This design was run with a modified .lib file in place of the original IHP SG13G2 PDK's. Gate delays, capacitances and power were changed (see the excerpt below), so these are not the results of the original IHP SG13G2. The PDK's .lef, .gds and wire RC files are unchanged.

==> src/rtl/rot_pkg.sv <==
// Shared types and constants for the sequential rotator: FSM state encoding and default width.
package rot_pkg;

   localparam int ROT_WIDTH = 8;

   typedef enum logic [1:0] {
      IDLE   = 2'd0,
      ROTATE = 2'd1,
      DONE   = 2'd2
   } rot_state_t;

endpackage

==> src/rtl/rotate_right_seq.sv <==
// Sequential rotator: one bit position per cycle, valid/ready on both channels.
// Define ROT_DIR_SEL_EN to add in_dir (0 = right, 1 = left) sampled on accept.
module rotate_right_seq
   import rot_pkg::*;
#(
   parameter int WIDTH = ROT_WIDTH
) (
   input  logic                       clk,
   input  logic                       reset,
   input  logic                       in_valid,
   output logic                       in_ready,
   input  logic [WIDTH-1:0]           in_data,
   input  logic [$clog2(WIDTH)-1:0]   in_shift,
`ifdef ROT_DIR_SEL_EN
   input  logic                       in_dir,
`endif
   output logic                       out_valid,
   input  logic                       out_ready,
   output logic [WIDTH-1:0]           out_data,
   output logic                       busy
);

   localparam int SHIFT_W = $clog2(WIDTH);

   rot_state_t          state_reg;
   logic [WIDTH-1:0]    data_reg;
   logic [SHIFT_W-1:0]  count_reg;
   logic [WIDTH-1:0]    step_data;

`ifdef ROT_DIR_SEL_EN
   logic                dir_reg;

   always_comb begin
      step_data = {data_reg[0], data_reg[WIDTH-1:1]};
      if (dir_reg) begin
         step_data = {data_reg[WIDTH-2:0], data_reg[WIDTH-1]};
      end
   end
`else
   always_comb begin
      step_data = {data_reg[0], data_reg[WIDTH-1:1]};
   end
`endif

   always_ff @(posedge clk) begin
      if (reset) begin
         state_reg <= IDLE;
         data_reg  <= '0;
         count_reg <= '0;
`ifdef ROT_DIR_SEL_EN
         dir_reg   <= 1'b0;
`endif
      end else begin
         case (state_reg)
            IDLE: begin
               if (in_valid) begin
                  data_reg  <= in_data;
                  count_reg <= in_shift;
`ifdef ROT_DIR_SEL_EN
                  dir_reg   <= in_dir;
`endif
                  state_reg <= (in_shift == '0) ? DONE : ROTATE;
               end
            end
            ROTATE: begin
               // count holds the steps still to do, including this one
               data_reg  <= step_data;
               count_reg <= count_reg - SHIFT_W'(1);
               if (count_reg == SHIFT_W'(1)) begin
                  state_reg <= DONE;
               end
            end
            DONE: begin
               if (out_ready) begin
                  state_reg <= IDLE;
               end
            end
            default: state_reg <= IDLE;
         endcase
      end
   end

   assign in_ready  = (state_reg == IDLE);
   assign out_valid = (state_reg == DONE);
   assign busy      = (state_reg != IDLE);
   assign out_data  = data_reg;

endmodule

==> config.mk <==
export PLATFORM = ihp-sg13g2
export DESIGN_NAME = rotate_right_seq
export DESIGN_NICKNAME = d
export VERILOG_FILES = /design/src/rtl/rot_pkg.sv /design/src/rtl/rotate_right_seq.sv
export SDC_FILE = /design/constraint.sdc
export NUM_CORES = 1
export LEC_CHECK = 0
export ABC_AREA = 1
export BUFFER_PORTS_ARGS = -buffer_cell sg13g2_buf_2
export CAP_MARGIN = 10
export CORE_AREA = 24 24 87 90
export DETAILED_ROUTE_END_ITERATION = 10
export DIE_AREA = 0 0 111 114
export LIB_FILES = /design/modified/sg13g2_stdcell_typ_1p20V_25C.lib
export PLACE_DENSITY_LB_ADDON = 0.08
export SYNTH_ARGS = -nofsm -noshare
export SYNTH_HDL_FRONTEND = slang
export SYNTH_SLANG_ARGS = --single-unit
export TNS_END_PERCENT = 100
==> constraint.sdc <==
create_clock -name clk -period 0.91 [get_ports clk]
set_clock_uncertainty 0.2 [all_clocks]
set_input_delay 0.182 -clock clk [delete_from_list [all_inputs] [get_ports clk]]
set_output_delay 0.182 -clock clk [all_outputs]
set_load 0.02 [all_outputs]
==> ihp-sg13g2_excerpts/config.mk <==
# Excerpt of ihp-sg13g2/config.mk
# The design's config.mk overrides what is set with ?=.
export DONT_USE_CELLS += \
sg13g2_lgcp_1 \
sg13g2_sighold \
sg13g2_slgcp_1 \
sg13g2_dfrbp_2
export IO_PLACER_V ?= Metal2
export IO_PLACER_H ?= Metal3
export MIN_ROUTING_LAYER    ?= Metal2
export MAX_ROUTING_LAYER    ?= Metal5
==> ihp-sg13g2_excerpts/tech.lef <==
# Excerpt of ihp-sg13g2/lef/sg13g2_tech.lef
LAYER Metal1
  TYPE ROUTING ;
  DIRECTION HORIZONTAL ;
  PITCH 0.42 ;
  WIDTH 0.16 ;
END Metal1
LAYER Metal2
  TYPE ROUTING ;
  DIRECTION VERTICAL ;
  PITCH 0.48 ;
  WIDTH 0.20 ;
END Metal2
LAYER Metal3
  TYPE ROUTING ;
  DIRECTION HORIZONTAL ;
  PITCH 0.42 ;
  WIDTH 0.20 ;
END Metal3
LAYER Metal4
  TYPE ROUTING ;
  DIRECTION VERTICAL ;
  PITCH 0.48 ;
  WIDTH 0.20 ;
END Metal4
LAYER Metal5
  TYPE ROUTING ;
  DIRECTION HORIZONTAL ;
  PITCH 0.42 ;
  WIDTH 0.20 ;
END Metal5
# Excerpt of ihp-sg13g2/lef/sg13g2_stdcell.lef
SITE CoreSite
  CLASS CORE ;
  SIZE 0.48 BY 3.78 ;
END CoreSite
==> ihp-sg13g2_excerpts/setRC.tcl <==
# Excerpt of ihp-sg13g2/setRC.tcl
# kohm/um and pF/um, for estimates until the routed wires are extracted.
set_layer_rc -layer Metal2 -resistance 2.53519E-03 -capacitance 1.69121E-04
set_layer_rc -layer Metal3 -resistance 1.54329E-03 -capacitance 1.82832E-04
set_layer_rc -layer Metal4 -resistance 6.31424E-04 -capacitance 1.66454E-04
set_layer_rc -layer Metal5 -resistance 6.84051E-04 -capacitance 8.57431E-05
set_wire_rc -signal -resistance 2.07259E-03 -capacitance 1.73072E-04
set_wire_rc -clock -resistance 2.48603E-03 -capacitance 1.44812E-04
==> ihp-sg13g2_excerpts/modified/cells.lib <==
/* modified .lib (not the original values) */
/* Excerpt of the modified library that the flow read. Cells: for some kinds of gate, the type with
   the most total area after synthesis (run 1). It also covers part of the worst setup path after
   synthesis (run 1). Delay tables are given for some arcs of that path, cut to the rows and columns
   near its slews and loads. Further tables are examples, with their first few index points only.
   Other cells, attributes and tables are omitted. */
/* /design/modified/sg13g2_stdcell_typ_1p20V_25C.lib (modified) */
library (sg13g2_stdcell_typ_1p20V_25C) {
  delay_model : table_lookup;
  capacitive_load_unit (1,pf);
  leakage_power_unit : "1pW";
  time_unit : "1ns";
  voltage_unit : "1V";
  nom_voltage : 1.2;
  power_lut_template (POWER_7x7ds1) {
    variable_1 : input_transition_time;
    variable_2 : total_output_net_capacitance;
  }
  lu_table_template (TIMING_DELAY_7x7ds1) {
    variable_1 : input_net_transition;
    variable_2 : total_output_net_capacitance;
  }
  power_lut_template (passive_POWER_7x1ds1) {
    variable_1 : input_transition_time;
  }
  cell (sg13g2_a21oi_1) {
    area : 9.072;
    cell_leakage_power : 103.029;
    pin (Y) {
      direction : "output";
      function : "!((A1*A2)+B1)";
      timing () {
        related_pin : "A1";
        timing_sense : negative_unate;
        timing_type : combinational;
        cell_rise (TIMING_DELAY_7x7ds1) {
          index_1 ("0.0186, 0.0966");
          index_2 ("0.001, 0.0234");
          values ( \
            "0.0408119, 0.155472", \
            "0.0632036, 0.183711" \
          );
        }
      }
    }
    pin (A1) {
      direction : "input";
      capacitance : 0.00310434;
    }
    pin (A2) {
      direction : "input";
      capacitance : 0.00314097;
    }
    pin (B1) {
      direction : "input";
      capacitance : 0.00296464;
    }
  }
  cell (sg13g2_buf_8) {
    area : 23.5872;
    cell_leakage_power : 387.906;
    pin (X) {
      direction : "output";
      function : "A";
      timing () {
        related_pin : "A";
        timing_sense : positive_unate;
        timing_type : combinational;
        cell_rise (TIMING_DELAY_7x7ds1) {
          index_1 ("0.0186, 0.0966, 0.174");
          index_2 ("0.001, 0.1872, 0.312");
          values ( \
            "0.0692793, 0.159602, 0.213997", \
            "0.116161, 0.207942, 0.262152", \
            "0.146662, 0.240877, 0.294971" \
          );
        }
      }
    }
    pin (A) {
      direction : "input";
      capacitance : 0.00839446;
    }
  }
  cell (sg13g2_dfrbpq_1) {
    area : 48.9888;
    cell_leakage_power : 224.627;
    pin (Q) {
      direction : "output";
      function : "IQ";
      timing () {
        related_pin : "CLK";
        timing_sense : non_unate;
        timing_type : rising_edge;
        cell_fall (TIMING_DELAY_7x7ds1) {
          index_1 ("0.0186, 0.0966");
          index_2 ("0.001, 0.0234");
          values ( \
            "0.186685, 0.253033", \
            "0.232192, 0.298692" \
          );
        }
      }
    }
    pin (CLK) {
      direction : "input";
      capacitance : 0.00254811;
      internal_power () {
        rise_power (passive_POWER_7x1ds1) {
          index_1 ("0.0186, 0.0966, 0.174");
          values ( \
            "0.0113782, 0.0109803, 0.0110075" \
          );
        }
      }
    }
    pin (D) {
      direction : "input";
      capacitance : 0.00130605;
    }
    pin (RESET_B) {
      direction : "input";
      capacitance : 0.00467973;
    }
    ff (IQ,IQN) {
      clear : "RESET_B'";
      clocked_on : "CLK";
      next_state : "D";
    }
  }
  cell (sg13g2_inv_1) {
    area : 5.4432;
    cell_leakage_power : 51.0326;
    pin (Y) {
      direction : "output";
      function : "!(A)";
      timing () {
        related_pin : "A";
        timing_sense : negative_unate;
        timing_type : combinational;
        cell_fall (TIMING_DELAY_7x7ds1) {
          index_1 ("0.0186, 0.0966, 0.174");
          index_2 ("0.001, 0.0234");
          values ( \
            "0.0176966, 0.0642119", \
            "0.0353189, 0.104886", \
            "0.0448621, 0.135187" \
          );
        }
      }
      internal_power () {
        related_pin : "A";
        rise_power (POWER_7x7ds1) {
          index_1 ("0.0186, 0.0966, 0.174");
          index_2 ("0.001, 0.0234");
          values ( \
            "0.00144245, 0.0018549", \
            "0.00144202, 0.00162531", \
            "0.00161633, 0.00157239" \
          );
        }
      }
    }
    pin (A) {
      direction : "input";
      capacitance : 0.00326889;
    }
  }
  cell (sg13g2_nand2_1) {
    area : 7.2576;
    cell_leakage_power : 42.2477;
    pin (Y) {
      direction : "output";
      function : "!(A*B)";
    }
    pin (A) {
      direction : "input";
      capacitance : 0.00334768;
    }
    pin (B) {
      direction : "input";
      capacitance : 0.00345462;
    }
  }
  cell (sg13g2_nand2b_1) {
    area : 9.072;
    pin (Y) {
      direction : "output";
      function : "!(!A_N*B)";
      timing () {
        related_pin : "B";
        timing_sense : negative_unate;
        timing_type : combinational;
        cell_fall (TIMING_DELAY_7x7ds1) {
          index_1 ("0.0966, 0.174, 0.3294");
          index_2 ("0.001, 0.0234, 0.039");
          values ( \
            "0.0587223, 0.161247, 0.223533", \
            "0.0724089, 0.190878, 0.256267", \
            "0.0902472, 0.239779, 0.313182" \
          );
        }
      }
    }
    pin (A_N) {
      direction : "input";
      capacitance : 0.00260093;
    }
    pin (B) {
      direction : "input";
      capacitance : 0.00350943;
    }
  }
  cell (sg13g2_nand3_1) {
    area : 9.072;
    pin (Y) {
      direction : "output";
      function : "!(A*B*C)";
      timing () {
        related_pin : "A";
        timing_sense : negative_unate;
        timing_type : combinational;
        cell_rise (TIMING_DELAY_7x7ds1) {
          index_1 ("0.0186, 0.0966");
          index_2 ("0.001, 0.0234, 0.039");
          values ( \
            "0.0245939, 0.0858117, 0.127321", \
            "0.0473224, 0.127073, 0.169917" \
          );
        }
      }
    }
    pin (A) {
      direction : "input";
      capacitance : 0.00334053;
    }
    pin (B) {
      direction : "input";
      capacitance : 0.00349101;
    }
    pin (C) {
      direction : "input";
      capacitance : 0.00345584;
    }
  }
  cell (sg13g2_nor2_2) {
    area : 10.8864;
    cell_leakage_power : 154.251;
    pin (Y) {
      direction : "output";
      function : "!(A+B)";
      timing () {
        related_pin : "A";
        timing_sense : negative_unate;
        timing_type : combinational;
        cell_rise (TIMING_DELAY_7x7ds1) {
          index_1 ("0.0186, 0.0966");
          index_2 ("0.001, 0.0234, 0.039");
          values ( \
            "0.0453038, 0.122133, 0.174294", \
            "0.0721373, 0.157433, 0.210509" \
          );
        }
      }
    }
    pin (A) {
      direction : "input";
      capacitance : 0.00777645;
    }
    pin (B) {
      direction : "input";
      capacitance : 0.00750979;
    }
  }
  cell (sg13g2_o21ai_1) {
    area : 9.072;
    cell_leakage_power : 98.7792;
    pin (Y) {
      direction : "output";
      function : "!((A1+A2)*B1)";
      timing () {
        related_pin : "A1";
        timing_sense : negative_unate;
        timing_type : combinational;
        cell_rise (TIMING_DELAY_7x7ds1) {
          index_1 ("0.0186, 0.0966");
          index_2 ("0.001, 0.0234, 0.039");
          values ( \
            "0.0441154, 0.147594, 0.218449", \
            "0.0629299, 0.168981, 0.240024" \
          );
        }
      }
      internal_power () {
        related_pin : "B1";
        rise_power (POWER_7x7ds1) {
          index_1 ("0.0186, 0.0966, 0.174");
          index_2 ("0.001, 0.0234");
          values ( \
            "0.00157079, 0.00204713", \
            "0.00142854, 0.00182821", \
            "0.00156606, 0.00169404" \
          );
        }
      }
    }
    pin (A1) {
      direction : "input";
      capacitance : 0.00377614;
    }
    pin (A2) {
      direction : "input";
      capacitance : 0.00374147;
    }
    pin (B1) {
      direction : "input";
      capacitance : 0.00359479;
    }
  }
  cell (sg13g2_or3_1) {
    area : 12.7008;
    cell_leakage_power : 95.0999;
    pin (X) {
      direction : "output";
      function : "(A+B+C)";
      timing () {
        related_pin : "A";
        timing_sense : positive_unate;
        timing_type : combinational;
        cell_rise (TIMING_DELAY_7x7ds1) {
          index_1 ("0.0186, 0.0966");
          index_2 ("0.001, 0.0234, 0.039");
          values ( \
            "0.0555185, 0.113689, 0.15128", \
            "0.0906801, 0.14919, 0.186746" \
          );
        }
      }
    }
    pin (A) {
      direction : "input";
      capacitance : 0.0025164;
    }
    pin (B) {
      direction : "input";
      capacitance : 0.0024518;
    }
    pin (C) {
      direction : "input";
      capacitance : 0.00233099;
    }
  }
  cell (sg13g2_tiehi) {
    area : 7.2576;
    cell_leakage_power : 33.6783;
    pin (L_HI) {
      direction : "output";
      function : "1";
    }
  }
  cell (sg13g2_xnor2_1) {
    area : 14.5152;
    cell_leakage_power : 175.29;
    pin (Y) {
      direction : "output";
      function : "!(A^B)";
      timing () {
        related_pin : "A";
        timing_sense : non_unate;
        timing_type : combinational;
        cell_rise (TIMING_DELAY_7x7ds1) {
          index_1 ("0.0186, 0.0966");
          index_2 ("0.001, 0.0234, 0.039");
          values ( \
            "0.0652753, 0.223698, 0.331616", \
            "0.0983254, 0.2623, 0.370655" \
          );
        }
      }
    }
    pin (A) {
      direction : "input";
      capacitance : 0.00567801;
    }
    pin (B) {
      direction : "input";
      capacitance : 0.00513919;
    }
  }
}
(results with the modified .lib)
### Use of the excerpt's cells after synthesis (run 1)

Instances and area:

| cell | count | total area (µm²) |
|---|---|---|
| dfrbpq_1 | 13 | 636.9 |
| o21ai_1 | 23 | 208.7 |
| inv_1 | 27 | 147.0 |
| a21oi_1 | 15 | 136.1 |
| nand2_1 | 12 | 87.1 |
| buf_8 | 3 | 70.8 |
| nand3_1 | 5 | 45.4 |
| nand2b_1 | 2 | 18.1 |
| xnor2_1 | 1 | 14.5 |
| or3_1 | 1 | 12.7 |
| nor2_2 | 1 | 10.9 |
| tiehi | 1 | 7.3 |
| other types (5) | 7 | 76.2 |
| all cells | 111 | 1471.5 |

### Cell delays on the worst setup path before layout (run 1)

OpenSTA, ideal clock, no wires.

| launch | value |
|---|---|
| kind | reg2reg |
| launch clock arrival | 0.0000 ns |

Arcs:

| cell | arc | edge in and out | input slew (ns) | output load (pF) | arc delay (ns) |
|---|---|---|---|---|---|
| dfrbpq_1 | CLK -> Q | rise -> fall | 0.0000 | 0.0233 | 0.2420 |
| nor2_2 | A -> Y | fall -> rise | 0.0950 | 0.0307 | 0.1814 |
| nand2b_1 | B -> Y | rise -> fall | 0.1690 | 0.0099 | 0.1182 |
| nand3_1 | A -> Y | fall -> rise | 0.0824 | 0.0033 | 0.0511 |
| inv_1 | A -> Y | rise -> fall | 0.0421 | 0.0031 | 0.0281 |
| a21oi_1 | A1 -> Y | fall -> rise | 0.0186 | 0.0013 | 0.0423 |

| end of the path | value |
|---|---|
| arrival time | 0.6632 ns |
| required time | 0.5629 ns |
| path slack | -0.1003 ns |

(results with the modified .lib)
==> impl_metrics.env, run 1 <==
export IMPL_pin_count=26
export IMPL_syn_to_final_growth_pct=47.7
export IMPL_clock_sinks=13
export IMPL_syn_avg_cell_area_sq_um=13.3
export IMPL_ys_warn_count=1
export IMPL_rows=16
export IMPL_avgRoutedWirePerCell_um=17.7
export IMPL_clock_root_buffer="buf_2"
export IMPL_syn_area_sq_mm=0.00147
export IMPL_drt_pass1_iter_count=4
export IMPL_rr_startpoint="state_reg[0]"
export IMPL_wirelength_metal2_um=1650
export IMPL_coreArea_sq_mm=0.00380
export IMPL_antenna_found_initial=0
export IMPL_drt_iter0_markers=34
export IMPL_setup_tns_final_ps=-4060
export IMPL_synth_cell_types=17
export IMPL_dieArea_sq_mm=0.0127
export IMPL_n_antenna_cell=0
export IMPL_critPathSlowestCell="dfrbpq_2"
export IMPL_dpl_worst_slack_ps=-150
export IMPL_clock_latency_ps=210
export IMPL_crit_start="state_reg[0]"
export IMPL_cts_tree="built"
export IMPL_cp_start_kind="flip-flop"
export IMPL_nWellTaps=0
export IMPL_finalCritPeriodShare=1.27
export IMPL_grt_pass1_vias=828
export IMPL_synthCells=111
export IMPL_wl_metal4_um=34
export IMPL_clockBufferDepth=2
export IMPL_h_tree_depth=1
export IMPL_critPathKind="flip-flop to flip-flop"
export IMPL_final_setup_viol_count=24
export IMPL_finalHoldViolCount=1
export IMPL_slew_headroom=0.942
export IMPL_dp_hpwl_um=2430
export IMPL_cp_num_buf_inv=2
export IMPL_status="finished, violations left"
export IMPL_period_needed_ps=1160
export IMPL_hold_path_class="input pin to flip-flop"
export IMPL_fmax_ghz=0.863
export IMPL_rsz0062_at_grt="yes"
export IMPL_worst_slack_ps=-249
export IMPL_synth_seq_area_share=0.433
export IMPL_wl_metal3_um=1390
export IMPL_drv_fanout=0
export IMPL_port_buffers=25
export IMPL_critPathRequiredTime_ps=790
export IMPL_fin_nets=190
export IMPL_route_detailed_drc=0
export IMPL_violations="negative hold slack, negative setup slack"
export IMPL_grt_pass1_wl_um=4900
export IMPL_cpPeakStageDelay_ps=270
export IMPL_grt_use_total=0.0352
export IMPL_cp_end_kind="flip-flop"
export IMPL_peakVddDrop_mv=6.54
export IMPL_hold_end="state_reg[1]"
export IMPL_grt_max_degree=9
export IMPL_numCtsBuffers=3
export IMPL_worstHoldStart="reset"
export IMPL_leakagePower_nw=67.1
export IMPL_tightest_slew_ps=146
export IMPL_final_common_cell="inv_1"
export IMPL_overflow=0
export IMPL_crit_arrival_ps=1040
export IMPL_die_h_um=114
export IMPL_reg2regPathDepth=5
export IMPL_max_cap_violations=0
export IMPL_path_cells="buf_1, o21ai_1, buf_2, nand2_2, a21oi_1"
export IMPL_whs_path_depth=4
export IMPL_via_per_inst=4.71
export IMPL_die_x_um=111
export IMPL_initial_core_util=0.387
export IMPL_largest_register_ffs=8
export IMPL_drive_gt1_frac=0.322
export IMPL_antenna_left=0
export IMPL_r2r_slack_ps=-250
export IMPL_clkTransAtPathRegs_ps=90
export IMPL_slew_violations=0
export IMPL_worstPathMaxFanout=6
export IMPL_path_delay_family="buffers and inverters"
export IMPL_routed_wirelength_um=3080
export IMPL_yosys_register_bits=13
export IMPL_powerDensity_mw_per_mm2=1060
export IMPL_r2r_end="count_reg[2]"
export IMPL_finalHoldWorstSlack_ps=-5.22
export IMPL_layout_common_cells="inv_1, o21ai_1, buf_2, buf_1"
export IMPL_gp_congestion=0.511
export IMPL_vias=819
==> metrics by stage <==
| stage | hold slack, ps | power (mW) | instances | util | area [sq um] |
|---|---|---|---|---|---|
| 2_1_floorplan | 83.3 | 1.48 | 123 | - | 1560 |
| 3_3_place_gp | 183 | 1.71 | 159 | 0.489 | 1860 |
| 3_5_place_dp | 183 | 1.72 | 159 | 0.489 | 1860 |
| 4_1_cts | -11.3 | 2.22 | 173 | 0.556 | 2120 |
| 5_1_grt | -9.23 | 2.42 | 174 | 0.572 | 2170 |
| 6_report | -5.22 | 2.29 | 174 | 0.572 | 2170 |
==> routing by layer <==
| layer | up-vias | share of wire | track usage |
|---|---|---|---|
| Metal1 | 470 | - | - |
| Metal2 | 334 | 0.54 | 0.0856 |
| Metal3 | 15 | 0.45 | 0.0585 |
| Metal4 | 0 | 0.011 | 0 |
| Metal5 | - | 0 | 0 |
==> worst max path at each step <==
stage | endpoint | slack [ps] | depth (start not counted)
final | count_reg[2] | -250 | 5
after global routing | out_data[7] | -310 | 6
after CTS | out_data[7] | -240 | 8
after detailed placement | out_data[7] | -150 | 6
after global placement | out_data[0] | -120 | 7
after floorplan | count_reg[0] | -70 | 5
==> area by class of cell <==
cell class | instances | area (sq um)
Clock buffer | 4 | 36.3
Fill cell | 232 | 1630
Inverter | 28 | 160
Multi-Input combinational cell | 64 | 597
Sequential cell | 13 | 650
Tie cell | 13 | 94.3
Timing Repair Buffer | 52 | 637
==> report_power, final <==
part           total, mW  internal, mW  switching (mW)
clock network      0.246         0.135           0.112
registers           1.02         0.956          0.0613
logic               1.03         0.616           0.415
total               2.29          1.71           0.588
==> synthesized netlist by cell type <==
cell type | number | share of area
inv_1 | 27 | 0.10
o21ai_1 | 23 | 0.14
a21oi_1 | 15 | 0.092
dfrbpq_1 | 13 | 0.43
nand2_1 | 12 | 0.059
nand3_1 | 5 | 0.031
buf_8 | 3 | 0.048
nand2_2 | 3 | 0.022
nand2b_1 | 2 | 0.012
buf_2 | 1 | 0.0062
buf_4 | 1 | 0.0099
inv_2 | 1 | 0.0049
nand3b_1 | 1 | 0.0086
nor2_2 | 1 | 0.0074
or3_1 | 1 | 0.0086
tiehi | 1 | 0.0049
xnor2_1 | 1 | 0.0099
==> logic make-up after synthesis <==
| family | after synthesis | synth area share |
|---|---|---|
| AO/OA/AOI/OAI | 38 | 0.234 |
| XOR/XNOR | 1 | 0.00986 |
| buffers and inverters | 33 | 0.169 |
| flip-flops | 13 | 0.433 |
| other | 1 | 0.00493 |
| AND/OR/NAND/NOR | 25 | 0.149 |
==> worst register-to-register path: cells and delay by family, from the launching register on <==
kind	cells	stage delay (ps)
buffers and inverters	2	310
flip-flops	1	270
AO/OA/AOI/OAI	2	190
AND/OR/NAND/NOR	1	60
==> repair_timing <==
| item | CTS | global route |
|---|---|---|
| pin swaps | 5 | 4 |
| endpoints found under the setup margin | 24 | 24 |
| setup buffers | 10 | 1 |
| hold endpoints to repair | 6 | 4 |
| gates cloned | 0 | 0 |
| resized for setup | 17 | 7 |
Power figures use the tool's default switching activity.
==> run 2: changes to the inputs <==
--- a/config.mk
+++ b/config.mk
@@ -5,12 +5,13 @@
 export SDC_FILE = /design/constraint.sdc
 export NUM_CORES = 1
 export LEC_CHECK = 0
-export ABC_AREA = 1
 export BUFFER_PORTS_ARGS = -buffer_cell sg13g2_buf_2
 export CAP_MARGIN = 10
-export CORE_AREA = 24 24 87 90
+export CELL_PAD_IN_SITES_DETAIL_PLACEMENT = 0
+export CELL_PAD_IN_SITES_GLOBAL_PLACEMENT = 1
+export CORE_MARGIN = 24
+export CORE_UTILIZATION = 36
 export DETAILED_ROUTE_END_ITERATION = 10
-export DIE_AREA = 0 0 111 114
 export LIB_FILES = /design/modified/sg13g2_stdcell_typ_1p20V_25C.lib
 export PLACE_DENSITY_LB_ADDON = 0.08
 export SYNTH_ARGS = -nofsm -noshare
(results with the modified .lib)
==> run 2 against run 1 <==
The flow still finishes with violations (negative hold slack, negative setup slack). Clock power increased by 6%. Non-clock buffer count grew 7. Routed wire length up 16%. Sequential cell count unchanged. Die area decreased by 1.9%. Sequential share of layout area decreased by 1.7 points. Fmax decreased by 7.5%. Power is 3.5% lower. Register-to-register slack got worse by 70 ps. Synthesized cell count shrank 20%. Core utilization up 3.3 points. Critical endpoint is now in_ready. Highest routed layer unchanged.
==> impl_metrics.env, run 2 <==
export IMPL_status="finished, violations left"
export IMPL_violations="negative hold slack, negative setup slack"
export IMPL_synth_cell_types=23
export IMPL_yosysMostFrequentCell="nor3_1"
export IMPL_drt_iter0_markers=67
export IMPL_avgRoutedWirePerCell_um=22.8
export IMPL_multi_input_comb_area_sq_um=738
export IMPL_antenna_left=0
export IMPL_finalHoldViolCount=2
export IMPL_clock_latency_ps=230
export IMPL_period_needed_ps=1250
export IMPL_grt_max_degree=9
export IMPL_final_common_cell="buf_2"
export IMPL_final_setup_viol_count=24
export IMPL_cp_end_kind="output pin"
export IMPL_n_antenna_cell=0
export IMPL_synthCells=89
export IMPL_port_buffers=25
export IMPL_crit_arrival_ps=870
export IMPL_pin_count=26
export IMPL_antenna_found_initial=0
export IMPL_worst_slack_ps=-344
export IMPL_fmax_ghz=0.798
export IMPL_seqCellArea_sq_um=651
export IMPL_clockBufferDepth=2
export IMPL_peakVddDrop_mv=7.91
export IMPL_critPathRequiredTime_ps=530
export IMPL_synth_top_area_share=0.440
export IMPL_largest_register_ffs=8
export IMPL_die_h_um=111
export IMPL_ys_top_cells_by_area="dfrbpq_1, nor3_1, mux2_1, a21oi_1, a221oi_1"
export IMPL_ys_flop_type="dfrbpq_1"
export IMPL_drv_fanout=0
export IMPL_layout_common_cells="buf_2, buf_1, nor3_1, tiehi, buf_8"
export IMPL_final_util=0.604
export IMPL_slew_headroom=0.923
export IMPL_clock_root_buffer="buf_2"
export IMPL_power_mw=2.21
export IMPL_grt_pass1_wl_um=5210
export IMPL_max_cap_violations=0
export IMPL_via_per_inst=5.19
export IMPL_grt_pass1_vias=822
export IMPL_syn_avg_cell_area_sq_um=16.3
export IMPL_routed_wirelength_um=3580
export IMPL_synth_seq_area_share=0.440
export IMPL_yosys_register_bits=13
export IMPL_syn_area_sq_mm=0.00145
export IMPL_gp_congestion=0.494
export IMPL_drive_gt1_frac=0.382
export IMPL_worstPathMaxFanout=6
export IMPL_tightest_slew_ps=193
export IMPL_grt_use_total=0.0389
export IMPL_finalCritPeriodShare=1.38
export IMPL_h_tree_depth=1
export IMPL_powerDensity_mw_per_mm2=956
export IMPL_dieArea_sq_mm=0.0124
export IMPL_overflow=0
export IMPL_critPathKind="flip-flop to output pin"
export IMPL_syn_to_final_growth_pct=59.9
export IMPL_die_x_um=111
export IMPL_rows=16
export IMPL_dp_hpwl_um=2580
export IMPL_leakagePower_nw=66.9
export IMPL_nWellTaps=0
export IMPL_numCtsBuffers=3
export IMPL_ys_warn_count=1
export IMPL_nFillCells=209
export IMPL_rsz0062_at_grt="yes"
export IMPL_finalHoldWorstSlack_ps=-13.0
export IMPL_r2r_slack_ps=-320
export IMPL_route_detailed_drc=0
export IMPL_yosys_area_top_type="dfrbpq_1"
export IMPL_clkTransAtPathRegs_ps=100
export IMPL_coreArea_sq_mm=0.00383
export IMPL_drt_pass1_iter_count=4
export IMPL_hold_path_class="input pin to flip-flop"
export IMPL_fin_nets=173
export IMPL_clock_sinks=13
export IMPL_slew_violations=0
export IMPL_cts_tree="built"
export IMPL_synth_commonest_cells="nor3_1, dfrbpq_1, a21oi_1, mux2_1, inv_1"
export IMPL_initial_core_util=0.378
export IMPL_vias=815
export IMPL_cp_start_kind="flip-flop"
==> run 2: cell count changes after synthesis, sizes merged, moves of 4 or more <==
cell,previous run,this run
nand3,5,0
o21ai,23,1
nor3,0,20
mux2,0,9
a21oi,15,10
inv,28,6
a221oi,0,4
nand2,15,0
==> run 2: cell families after synthesis <==
family                 count (synthesis)  share of synthesized area
DFF                                   13                      0.440
buffers and inverters                 13                     0.0840
muxes                                  9                      0.113
AOI/OAI and AO/OA                     17                      0.125
and+or+nand+nor                       36                      0.233
other                                  1                    0.00501
==> run 2: final timing paths <==
check                     from  cells past startpoint           end
setup reg to reg  state_reg[0]                      6   out_data[1]
setup / recovery  state_reg[0]                      4      in_ready
hold / removal           reset                      2  count_reg[1]
hold reg to reg    out_data[3]                      2   out_data[3]
==> run 2: worst max-delay path: stages (launching register included) <==
cell and delay [ps]:
dfrbpq_2 280, or2_2 170, inv_8 40, buf_16 80
buf_16 80
==> run 2: per-layer routing <==
metal / vias to the layer above / global-route usage / routed length [um]
Metal1: 454 / - / -
Metal2: 343 / 0.104 / 2060
Metal3: 18 / 0.0574 / 1440
Metal4: 0 / 0 / 85
Metal5: - / 0 / 0
==> run 2: metrics by stage <==
step	cell area (sq um)	cells	hold slack, ps	setup TNS [ps]	setup slack (ps)
after floorplan	1570	101	49.2	-2410	-222
after global placement	1880	137	146	-3490	-278
after detailed placement	1880	137	151	-3520	-279
after CTS	2250	155	-19.5	-5260	-347
after global routing	2320	157	-23.3	-6540	-408
final	2320	157	-13.0	-5110	-344
==> run 2: power breakdown <==
part / total (mW) / internal [mW] / switching (mW)
Sequential: 0.966 / 0.919 / 0.0470
Clock: 0.260 / 0.135 / 0.125
Combinational: 0.987 / 0.633 / 0.354
Total: 2.21 / 1.69 / 0.525
==> run 2: repair_timing <==
| item | in CTS | in global routing |
|---|---|---|
| setup endpoints to repair | 24 | 24 |
| gates cloned | 0 | 0 |
| pin swaps | 3 | 5 |
| resized for setup | 28 | 7 |
| setup buffers | 14 | 3 |
| hold endpoints to repair | 4 | 4 |
==> run 2: final cells by class <==
type / instances / share of cell area
sequential: 13 / 0.281
inverter: 6 / 0.0196
tie: 13 / 0.0408
clock buffer: 4 / 0.0157
timing repair buffer: 59 / 0.324
multi-input combinational: 62 / 0.319
==> run 3: changes to the inputs <==
--- a/config.mk
+++ b/config.mk
@@ -13,7 +13,7 @@
 export CORE_UTILIZATION = 36
 export DETAILED_ROUTE_END_ITERATION = 10
 export LIB_FILES = /design/modified/sg13g2_stdcell_typ_1p20V_25C.lib
-export PLACE_DENSITY_LB_ADDON = 0.08
+export PLACE_DENSITY = 0.81
 export SYNTH_ARGS = -nofsm -noshare
 export SYNTH_HDL_FRONTEND = slang
 export SYNTH_SLANG_ARGS = --single-unit
(results with the modified .lib)
==> run 3 against run 2 <==
The run still ends with negative hold slack, negative setup slack unresolved. Final area increased by 6.0%. Sequential cell count stayed put. Combinational power grew 9%. Sequential share of layout area is 1.5 points lower. Largest cell class is now multi-input combinational cells. Critical path depth is 1 lower. Core utilization grew 3.6 points. Register-to-register slack improved by 20 ps. Hold slack got worse by 4.3 ps. Fmax grew 0.87%. Cell count is the same.
==> impl_metrics.env, run 3 (synthesis results as in run 2) <==
export IMPL_nFillCells=185
export IMPL_grt_max_degree=9
export IMPL_grt_use_total=0.0406
export IMPL_vias=921
export IMPL_final_setup_viol_count=24
export IMPL_cts_tree="built"
export IMPL_avgRoutedWirePerCell_um=26.4
export IMPL_top_layer_used="Metal4"
export IMPL_numCtsBuffers=3
export IMPL_pin_count=26
export IMPL_coreArea_sq_mm=0.00383
export IMPL_route_detailed_drc=0
export IMPL_slew_headroom=0.911
export IMPL_critPathKind="flip-flop to output pin"
export IMPL_nWellTaps=0
export IMPL_via_per_inst=5.87
export IMPL_clockBufferDepth=2
export IMPL_antenna_found_initial=0
export IMPL_fin_cells=157
export IMPL_n_antenna_cell=0
export IMPL_routed_wirelength_um=4140
export IMPL_fin_nets=173
export IMPL_path_cells="buf_2, nor2b_2, buf_8"
export IMPL_h_tree_depth=1
export IMPL_critPathRequiredTime_ps=530
export IMPL_fmax_ghz=0.805
export IMPL_powerDensity_mw_per_mm2=943
export IMPL_dieArea_sq_mm=0.0124
export IMPL_crit_arrival_ps=860
export IMPL_hold_path_class="input pin to flip-flop"
export IMPL_dp_hpwl_um=2700
export IMPL_slew_violations=0
export IMPL_status="finished, violations left"
export IMPL_max_cap_violations=0
export IMPL_violations="negative hold slack, negative setup slack"
export IMPL_final_common_cell="buf_2"
export IMPL_cp_end_kind="output pin"
export IMPL_gp_congestion=0.493
export IMPL_tightest_slew_ps=224
export IMPL_drt_pass1_iter_count=4
export IMPL_antenna_left=0
export IMPL_finalHoldViolCount=1
export IMPL_port_buffers=25
export IMPL_rsz0062_at_grt="yes"
export IMPL_die_x_um=111
export IMPL_critPathSlowestCell="dfrbpq_2"
export IMPL_wl_metal3_um=1550
export IMPL_leakagePower_nw=66.4
export IMPL_die_h_um=111
export IMPL_clock_sinks=13
export IMPL_worstPathMaxFanout=5
export IMPL_finalHoldWorstSlack_ps=-17.3
export IMPL_drive_gt1_frac=0.503
export IMPL_rows=16
export IMPL_clkTransAtPathRegs_ps=100
export IMPL_place_inst=141
export IMPL_drv_fanout=0
export IMPL_cp_start_kind="flip-flop"
export IMPL_peakVddDrop_mv=6.02
export IMPL_drt_iter0_markers=34
export IMPL_grt_pass1_vias=898
export IMPL_clock_root_buffer="buf_2"
export IMPL_largest_register_ffs=8
export IMPL_layout_common_cells="buf_2, buf_1, buf_8, nor3_2, tiehi"
export IMPL_reg2regPathDepth=4
export IMPL_whs_path_depth=2
export IMPL_period_needed_ps=1240
export IMPL_power_mw=2.31
export IMPL_worst_slack_ps=-333
export IMPL_clock_latency_ps=230
export IMPL_initial_core_util=0.378
export IMPL_finalCritPeriodShare=1.37
export IMPL_grt_pass1_wl_um=5520
export IMPL_syn_to_final_growth_pct=69.4
export IMPL_final_util=0.640
export IMPL_wl_metal4_um=111
export IMPL_wirelength_metal2_um=2470
export IMPL_cpPeakStageDelay_ps=290
export IMPL_setup_tns_final_ps=-4800
export IMPL_overflow=0
run 3: cell count changes in the layout (fill, tap and decap cells not counted), moves of 2 or more:
cell / delta
a21oi_2: +6
nor3_2: +9
nor3_1: -9
buf_1: -2
a21oi_1: -6
buf_8: +5
buf_2: -3
run 3: timing repair:
item                                    CTS  global route
endpoints found under the setup margin   24            24
endpoints found under the hold margin     1             3
gates cloned                              0             0
gates resized for setup                  30            25
setup buffers                            12             0
pin swaps                                 3            11
run 3: layout make-up:
| type | instances | area [sq um] | share of cell area |
|---|---|---|---|
| Timing Repair Buffer | 59 | 795 | 0.324 |
| Sequential cell | 13 | 653 | 0.266 |
| Multi-Input combinational cell | 62 | 827 | 0.337 |
| Inverter | 6 | 47.2 | 0.0192 |
| Clock buffer | 4 | 36.3 | 0.0148 |
| Tie cell | 13 | 94.3 | 0.0385 |
run 3: worst paths after layout:
kind                        to    startpoint  slack (ps)
hold reg to reg    out_data[2]   out_data[2]         210
hold / removal    state_reg[0]         reset         -20
setup reg to reg   out_data[2]  state_reg[0]        -300
setup / recovery     out_valid  state_reg[0]        -330
run 3: metrics by stage:
step,worst slack [ps],instance area [sq um]
after global placement,-266,1900
after detailed placement,-324,1900
final,-333,2450
after global routing,-393,2450
after CTS,-295,2280
after floorplan,-222,1570
run 3: worst max-delay path, delay by kind of cell, from the launching register on:
family                 cells  cell delay [ps]
buffers and inverters      2              250
DFF                        1              290
and+or+nand+nor            1              100
run 3: report_power, final:
part           internal [mW]  switching [mW]
Sequential             0.920          0.0550
Clock                  0.135           0.128
Combinational          0.674           0.401
Total                   1.73           0.584
run 3: per-layer routing:
metal / track usage / vias up
Metal1: - / 457
Metal4: 0 / 0
Metal3: 0.0576 / 27
Metal2: 0.111 / 437
Metal5: 0 / -
